`src/rtl/demux_pkg.sv`:
```
// Shared constants, slot record type and helpers for the stream demultiplexer.
// Latency: n/a (declarations only).
// Backpressure: n/a (declarations only).

// One buffered beat: valid flag plus payload of width W.
`define DEMUX_SLOT_T(W) struct packed { logic valid; logic [(W)-1:0] data; }

package demux_pkg;

  localparam int DROP_CNT_W = 16;
  localparam int MAX_CH     = 16;

  // Increment that sticks at all-ones instead of wrapping.
  function automatic logic [DROP_CNT_W-1:0] sat_inc(input logic [DROP_CNT_W-1:0] v);
    return (&v) ? v : v + 1'b1;
  endfunction

endpackage

```
`src/rtl/demux_slot.sv`:
```
// One-entry output buffer for a single demux channel.
// Latency: a loaded beat is visible on out_valid/out_data the cycle after load.
// Backpressure: holds valid/data steady until out_ready; a load in the draining cycle replaces the beat.

module demux_slot
  import demux_pkg::*;
#(
  parameter int DATA_WIDTH = 64
) (
  input  logic                  clk,
  input  logic                  rst_n,
  input  logic                  load,
  input  logic [DATA_WIDTH-1:0] in_data,
  input  logic                  out_ready,
  output logic                  out_valid,
  output logic [DATA_WIDTH-1:0] out_data
);

  typedef `DEMUX_SLOT_T(DATA_WIDTH) slot_t;

  slot_t slot_q;

  // Load has priority over drain so back-to-back beats stream at full rate.
  always_ff @(posedge clk or negedge rst_n) begin
    if (!rst_n) begin
      slot_q <= '0;
    end else if (load) begin
      slot_q.valid <= 1'b1;
      slot_q.data  <= in_data;
    end else if (out_ready) begin
      slot_q.valid <= 1'b0;
    end
  end

  assign out_valid = slot_q.valid;
  assign out_data  = slot_q.data;

endmodule

```
`src/rtl/demux_stream_n.sv`:
```
// Registered 1:NUM_CH stream demux with broadcast, invalid-select drop and drop counter.
// Latency: one cycle from input acceptance to out_valid on the target channel(s).
// Backpressure: in_ready follows the target slot(s) being free or draining; broadcast waits for all.

module demux_stream_n
  import demux_pkg::*;
#(
  parameter int DATA_WIDTH = 64,
  parameter int NUM_CH     = 4,
  parameter int SEL_WIDTH  = $clog2(NUM_CH)
) (
  input  logic                         clk,
  input  logic                         rst_n,
  input  logic                         in_valid,
  output logic                         in_ready,
  input  logic [DATA_WIDTH-1:0]        in_data,
  input  logic [SEL_WIDTH-1:0]         in_sel,
  input  logic                         in_bcast,
  output logic [NUM_CH-1:0]            out_valid,
  input  logic [NUM_CH-1:0]            out_ready,
  output logic [NUM_CH*DATA_WIDTH-1:0] out_data,
  output logic                         sel_err,
  output logic [DROP_CNT_W-1:0]        drop_cnt
);

  logic [NUM_CH-1:0] free_vec;
  logic [NUM_CH-1:0] tgt_vec;
  logic [NUM_CH-1:0] load_vec;
  logic              sel_ok;
  logic              in_acc;
  logic              drop_vld;

  // Decode the target set; an out-of-range select matches no channel.
  always_comb begin
    sel_ok   = int'(in_sel) < NUM_CH;
    free_vec = ~out_valid | out_ready;
    tgt_vec  = '0;
    for (int k = 0; k < NUM_CH; k++) begin
      tgt_vec[k] = in_bcast | (in_sel == SEL_WIDTH'(k));
    end
  end

  // Broadcast needs every slot so it never lands partially; bad selects are always taken.
  always_comb begin
    in_ready = 1'b1;
    if (in_bcast) begin
      in_ready = &free_vec;
    end else if (sel_ok) begin
      in_ready = |(tgt_vec & free_vec);
    end
  end

  assign in_acc   = in_valid & in_ready;
  assign load_vec = in_acc ? tgt_vec : '0;
  assign drop_vld = in_acc & ~in_bcast & ~sel_ok;

  for (genvar k = 0; k < NUM_CH; k++) begin : g_slot
    demux_slot #(
      .DATA_WIDTH (DATA_WIDTH)
    ) u_slot (
      .clk       (clk),
      .rst_n     (rst_n),
      .load      (load_vec[k]),
      .in_data   (in_data),
      .out_ready (out_ready[k]),
      .out_valid (out_valid[k]),
      .out_data  (out_data[k*DATA_WIDTH +: DATA_WIDTH])
    );
  end

  // Report each dropped beat as a one-cycle pulse and a saturating tally.
  always_ff @(posedge clk or negedge rst_n) begin
    if (!rst_n) begin
      sel_err  <= 1'b0;
      drop_cnt <= '0;
    end else begin
      sel_err <= drop_vld;
      if (drop_vld) begin
        drop_cnt <= sat_inc(drop_cnt);
      end
    end
  end

endmodule
```
`config.mk`:
```
export PLATFORM = ihp-sg13g2
export DESIGN_NAME = demux_stream_n
export DESIGN_NICKNAME = d
export VERILOG_FILES = /design/src/rtl/demux_pkg.sv /design/src/rtl/demux_slot.sv /design/src/rtl/demux_stream_n.sv
export SDC_FILE = /design/constraint.sdc
export NUM_CORES = 1
export LEC_CHECK = 0
export BUFFER_PORTS_ARGS = -buffer_cell sg13g2_buf_2
export CAP_MARGIN = 40
export CORE_MARGIN = 30
export CORE_UTILIZATION = 46
export DETAILED_ROUTE_END_ITERATION = 8
export HOLD_SLACK_MARGIN = 0.12
export PLACE_DENSITY = 0.77
export RECOVER_POWER = 100
export SYNTH_ARGS = -nofsm -noshare
export SYNTH_HDL_FRONTEND = slang
export SYNTH_SLANG_ARGS = --single-unit
```
`constraint.sdc`:
```
create_clock -name clk -period 1.3 [get_ports clk]
set_clock_uncertainty 0.2 [all_clocks]
set_input_delay 0.195 -clock clk [delete_from_list [all_inputs] [get_ports clk]]
set_output_delay 0.195 -clock clk [all_outputs]
set_load 0.03 [all_outputs]
```
==> run_results.csv, run 1 <==
group,metric,value,unit
run_status,status,"finished with violations",
run_status,violations,"setup timing",
power,power.share.clock,22.6,%
power,combPwrFrac,29.9,%
setup_path,reg2reg_slack,-260,ps
min_path,hp-class,"flip-flop to flip-flop",
yosys,yosys_warnings,1,
power,total_power,32.5,mW
floorplanning,die_area,68600,um2
finish,fill_cells,1551,
yosys,ys_seq_area_share,67.9,%
clock_tree,cts.sinks,260,
power,p_seq_share,47.5,%
setup_path,rr_worst_depth,8,
global_route,grt_max_degree,9,
setup_path,crit_type,"flip-flop to flip-flop",
min_path,holdCritStartpoint,"g_slot[2].u_slot.out_data[10]$_DFFE_PN0P_",
drt,wirelength,51200,um
timing,tightest_slew,241,ps
timing,rsz0062_at_grt,"yes",
global_route,grtUsageTotal,9.36,%
power,switching_share,26.4,%
place,placed_cells,1028,
finish,seqCellArea,12700,um2
yosys,postSynthRegisterBits,260,
setup_path,cp_data_required_time,1270,ps
floorplanning,fp.dieW,262,um
min_path,holdPathStages,1,
clock_tree,cts_tree,"built",
yosys,netlist_area,18800,um2
drt,vias_per_cell,5.88,
drt,drt-initial-drc-count,367,
power,power.net_switching,8.59,mW
clock_tree,clk_pin_slew,30,ps
yosys,synth_cell_type_count,22,
setup_path,critPathArrivalTime,1530,ps
global_route,grt_pass1_vias,7895,
finish,finalNetCount,1290,
timing,min_period_over_period,120,%
timing,holdWs,114,ps
yosys,syn_avg_cell_area,31.3,um2
floorplanning,initial_core_util,46.4,%
global_route,grt.overflow.total,0,
timing,setup_slack,-263,ps
finish,multi_input_area,4940,um2
clock_tree,cts_buffer_depth,3,
setup_path,worstSetupEndpointType,"flip-flop",
floorplanning,die_h,262,um
timing,fin_setup_tns,-60360,ps
clock_tree,htreeDepth,3,
drt,drt-pass1-iter-count,6,
setup_path,reg2reg_to,"g_slot[0].u_slot.out_data[14]$_DFFE_PN0P_",
global_route,grt_antenna_before_repair,0,
finish,antenna_cells,0,
finish,area_growth,48.6,%
power,p_int,24.0,mW
setup_path,reg2reg_from,"g_slot[0].u_slot.out_valid$_DFFE_PN0P_",
timing,setup_viol,396,
min_path,whs_endpoint,"g_slot[2].u_slot.out_data[10]$_DFFE_PN0P_",
clock_tree,cts_buffers,42,
clock_tree,insertion_delay,300,ps
place,portBuffers,334,
finish,layout-drive-gt1-share,35.0,%
yosys,syn_inst,599,
floorplanning,n_tap_cell,0,
timing,drv_fanout,0,
clock_tree,root_buffer,"buf_8",
finish,utilization,69.0,%
timing,hold_viol,0,
power,power_density,1170,nW/um2
drt,routedWlPerCell,41.9,um
drt,drc,0,
setup_path,critPathLaunchType,"flip-flop",
timing,maxSlewViolCount,0,
drt,via_count,7184,
place,place_congestion,0.627,
run,drv_cap,0,
place,place_hpwl,36000,um
timing,min_period,1560,ps
finish,instances_no_fill,1222,
power,power.static_leakage,1120,nW
floorplanning,rows,53,
floorplanning,coreArea,40400,um2
power,ir_drop,18.6,mV
timing,fmaxAchievable,0.640,GHz
global_route,grt_pass1_wl,71400,um
setup_path,path_max_fanout,8,
timing,relSlewSlack,90.4,%
drt,ant_nets,0,
floorplanning,ioPinCount,352,
[worst max-delay path, cell delays in order, from the launching register on]
cell	delay, ps
dfrbpq_2	190
nand2b_2	70
o21ai_1	170
a221oi_1	130
buf_2	130
o21ai_1	90
buf_8	170
buf_1	110
mux2_1	180
[sequential cells by signal, summed over array words and instances, names as in the netlist]
signal,count
g_slot.u_slot.out_valid,4
g_slot.u_slot.out_data,256
[layer usage]
layer | wire length [um] | up-vias | part of all wire [%] | global-route usage (%)
Metal4 | 680 | 0 | 1.3 | 0
Metal2 | 26900 | 3527 | 53 | 22.5
Metal1 | - | 3541 | - | -
Metal3 | 23600 | 116 | 46 | 15.6
Metal5 | 0 | - | 0 | 0
[repair_timing]
action	CTS	global route
endpoints found under the hold margin	282	0
setup buffers	6	10
hold buffers	131	0
resized for setup	78	25
pin swaps	7	5
setup endpoints to repair	259	261
[cell usage in the layout, fill, tap and decap left out, drive strengths merged]
cell,n
buf,527
dfrbpq,260
mux2,256
dlygate4sd3,131
tielo,17
nand2b,7
nand2,6
o21ai,4
inv,3
nor2,2
nor2b,2
a21oi,2
nand3b,1
a22oi,1
and2,1
nand4,1
a221oi,1
[synthesized netlist by cell type]
master / instances / area [um2]
a21oi_1: 2 / 18.1
a221oi_1: 1 / 14.5
a22oi_1: 1 / 10.8
and2_1: 1 / 9.07
buf_1: 21 / 152
buf_16: 12 / 544
buf_2: 3 / 27.2
buf_4: 2 / 29.0
buf_8: 14 / 330
dfrbpq_1: 260 / 12700
inv_1: 2 / 10.9
mux2_1: 256 / 4640
nand2_1: 5 / 36.3
nand2_2: 1 / 10.9
nand2b_1: 4 / 36.3
nand2b_2: 3 / 43.5
nand3b_1: 1 / 12.7
nand4_1: 1 / 10.9
nor2_1: 2 / 14.5
nor2b_1: 2 / 18.1
o21ai_1: 4 / 36.3
tielo: 1 / 7.26
[final cells by class]
type / instances / area share (%)
inverter: 2 / 0.0391
tie: 17 / 0.443
sequential: 260 / 45.7
clock inverter: 1 / 0.0391
timing repair buffer: 609 / 28.8
multi-input combinational: 284 / 17.7
clock buffer: 49 / 7.27
[cells by family (layout without fill, tap and decap cells)]
kind of cell | count (synthesis) | in the layout | share of synthesized area, %
mux | 256 | 256 | 24.8
simple gates | 20 | 20 | 1.03
compound gates | 8 | 8 | 0.425
other cells | 1 | 17 | 0.0387
flops | 260 | 260 | 67.9
buf+inv | 54 | 661 | 5.83
[through the flow]
| stage | cell area [um2] | setup slack (ps) |
|---|---|---|
| after global routing | 27900 | -360 |
| after floorplan | 19100 | -107 |
| final | 27900 | -263 |
| after detailed placement | 22500 | -290 |
| after global placement | 22500 | -277 |
| after CTS | 27700 | -169 |
[power by group through the flow]
stage | Clock (mW) | Sequential [mW] | Combinational, mW
finish | 7.37 | 15.4 | 9.73
global route | 7.65 | 15.7 | 10.1
CTS | 7.38 | 15.4 | 9.61
detailed placement | 0 | 15.4 | 8.19
global placement | 0 | 15.4 | 8.10
floorplan | 0 | 17.8 | 2.45
[worst max-delay path by stage]
stage | start | to | slack [ps] | cells past startpoint
after floorplan | out_ready[0] | g_slot[2].u_slot.out_data[0]$_DFFE_PN0P_ | -110 | 9
after global placement | out_ready[0] | g_slot[2].u_slot.out_data[44]$_DFFE_PN0P_ | -280 | 9
after detailed placement | out_ready[0] | g_slot[2].u_slot.out_data[25]$_DFFE_PN0P_ | -290 | 9
after CTS | g_slot[1].u_slot.out_valid$_DFFE_PN0P_ | g_slot[2].u_slot.out_data[25]$_DFFE_PN0P_ | -170 | 8
after global routing | g_slot[0].u_slot.out_valid$_DFFE_PN0P_ | g_slot[0].u_slot.out_data[14]$_DFFE_PN0P_ | -360 | 8
final | g_slot[0].u_slot.out_valid$_DFFE_PN0P_ | g_slot[0].u_slot.out_data[14]$_DFFE_PN0P_ | -260 | 8
Note: power is estimated with default switching activity, not from simulation.
==> run 2: changes to the inputs <==
Settings changed: RECOVER_POWER 100 to 25.
==> run 2 against run 1 <==
Net effect: the run still ends with setup timing unresolved; worst setup slack worse by 5.8 ps; global-route usage unchanged; total power about the same; non-clock buffer count unchanged; count of clock-buffer cells in the layout unchanged; wire length is essentially flat; largest cell class unchanged; clock power about the same; register-to-register slack about the same; via count is 0.32% higher.
==> run_results.csv, run 2 (synthesis gave the netlist of run 1 again) <==
group,metric,value,unit
clock_tree,cts_tree,"built",
global_route,grt_pass1_wl,71400,um
power,power.net_switching,8.58,mW
drt,drt-pass1-iter-count,6,
floorplanning,rows,53,
timing,setup_viol,396,
timing,maxSlewViolCount,0,
place,place_hpwl,36000,um
drt,vias_per_cell,5.90,
global_route,grt_pass1_vias,7895,
drt,route.metal4.wl,749,um
drt,routed-wl-metal3,23600,um
floorplanning,n_tap_cell,0,
setup_path,reg2reg_slack,-270,ps
clock_tree,clk_pin_slew,30,ps
timing,fin_setup_tns,-62160,ps
drt,ant_nets,0,
timing,hold_viol,0,
clock_tree,root_buffer,"buf_8",
clock_tree,htreeDepth,3,
finish,final_cell_mix,"buf_2 (305), dfrbpq_1 (257), mux2_1 (256)",
timing,setup_slack,-269,ps
floorplanning,die_area,68600,um2
finish,utilization,69.0,%
finish,area_growth,48.7,%
finish,fill_cells,1547,
run_status,status,"finished with violations",
clock_tree,cts_buffer_depth,3,
floorplanning,coreArea,40400,um2
clock_tree,cts.sinks,260,
floorplanning,ioPinCount,352,
finish,layout-drive-gt1-share,35.4,%
finish,finalNetCount,1290,
floorplanning,die_h,262,um
drt,wirelength,51200,um
power,power.static_leakage,1120,nW
drt,routedWlPerCell,41.9,um
drt,wl_metal2,26800,um
timing,holdWs,115,ps
global_route,grt_max_degree,9,
timing,relSlewSlack,90.4,%
clock_tree,cts_buffers,42,
timing,min_period,1570,ps
place,dpl-instance-area,22500,um2
setup_path,cp_data_required_time,1270,ps
power,ir_drop,18.4,mV
power,combPwrFrac,29.9,%
setup_path,critPathLaunchType,"flip-flop",
power,p_int,24.0,mW
place,place_congestion,0.627,
global_route,grt_antenna_before_repair,0,
power,switching_share,26.4,%
finish,instances_no_fill,1222,
power,power.share.clock,22.6,%
place,placed_cells,1028,
setup_path,path_max_fanout,8,
run_status,violations,"setup timing",
place,portBuffers,334,
drt,via_count,7207,
setup_path,crit_type,"flip-flop to flip-flop",
clock_tree,insertion_delay,300,ps
drt,drt-initial-drc-count,319,
setup_path,critPathArrivalTime,1540,ps
global_route,grtUsageTotal,9.36,%
min_path,hp-class,"flip-flop to flip-flop",
run,drv_cap,0,
timing,drv_fanout,0,
timing,tightest_slew,241,ps
setup_path,worstSetupEndpointType,"flip-flop",
timing,rsz0062_at_grt,"yes",
finish,largest_reg_flops,256,
finish,layout_commonest_cell,"buf_2",
timing,fmaxAchievable,0.637,GHz
floorplanning,fp.dieW,262,um
power,p_seq_share,47.5,%
power,power_density,1170,nW/um2
floorplanning,initial_core_util,46.4,%
place,dp_slack,-290,ps
timing,min_period_over_period,121,%
finish,final_cell_area,27900,um2
finish,antenna_cells,0,
drt,drc,0,
power,total_power,32.6,mW
global_route,grt.overflow.total,0,
run 2: final timing paths:
kind / from / cells after the start / to
worst max-delay path: g_slot[0].u_slot.out_valid$_DFFE_PN0P_ / 8 / g_slot[0].u_slot.out_data[14]$_DFFE_PN0P_
worst min-delay path: g_slot[0].u_slot.out_data[58]$_DFFE_PN0P_ / 1 / g_slot[0].u_slot.out_data[58]$_DFFE_PN0P_
worst max register to register: g_slot[0].u_slot.out_valid$_DFFE_PN0P_ / 8 / g_slot[0].u_slot.out_data[14]$_DFFE_PN0P_
worst min register to register: g_slot[0].u_slot.out_data[58]$_DFFE_PN0P_ / 1 / g_slot[0].u_slot.out_data[58]$_DFFE_PN0P_
max in group asynchronous: rst_n / 5 / g_slot[3].u_slot.out_data[37]$_DFFE_PN0P_
min in group asynchronous: rst_n / 2 / g_slot[2].u_slot.out_data[46]$_DFFE_PN0P_
run 2: worst max-delay path, stage by stage (launching register included):
cell	delay (ps)
dfrbpq_2	190
nand2b_2	70
o21ai_1	170
a221oi_1	130
buf_2	130
o21ai_1	90
buf_8	170
buf_1	110
mux2_1	180
run 2: routing by layer:
layer / vias up / global-route usage [%] / share of wire, %
Metal1: 3540 / - / -
Metal2: 3547 / 22.5 / 52
Metal3: 120 / 15.6 / 46
Metal4: 0 / 0 / 1.5
Metal5: - / 0 / 0
run 2: power by group through the flow:
stage	sequential, mW	combinational [mW]	clock, mW
2_1_floorplan	17.8	2.45	0
3_3_place_gp	15.4	8.10	0
3_5_place_dp	15.4	8.19	0
4_1_cts	15.4	9.61	7.38
5_1_grt	15.7	10.2	7.65
6_report	15.5	9.73	7.37
run 2: what timing repair did:
action	in CTS	in global routing
hold endpoints to repair	282	0
pin swaps	7	5
endpoints found under the setup margin	259	261
hold buffers	131	0
setup buffers	6	10
gates resized for setup	78	25
run 2: cell type report:
class / count / area (um2) / area share, %
Sequential cell: 260 / 12700 / 45.7
Multi-Input combinational cell: 284 / 4940 / 17.7
Clock buffer: 49 / 2030 / 7.27
Inverter: 2 / 10.9 / 0.0390
Clock inverter: 1 / 10.9 / 0.0390
Timing Repair Buffer: 609 / 8030 / 28.8
Tie cell: 17 / 123 / 0.443
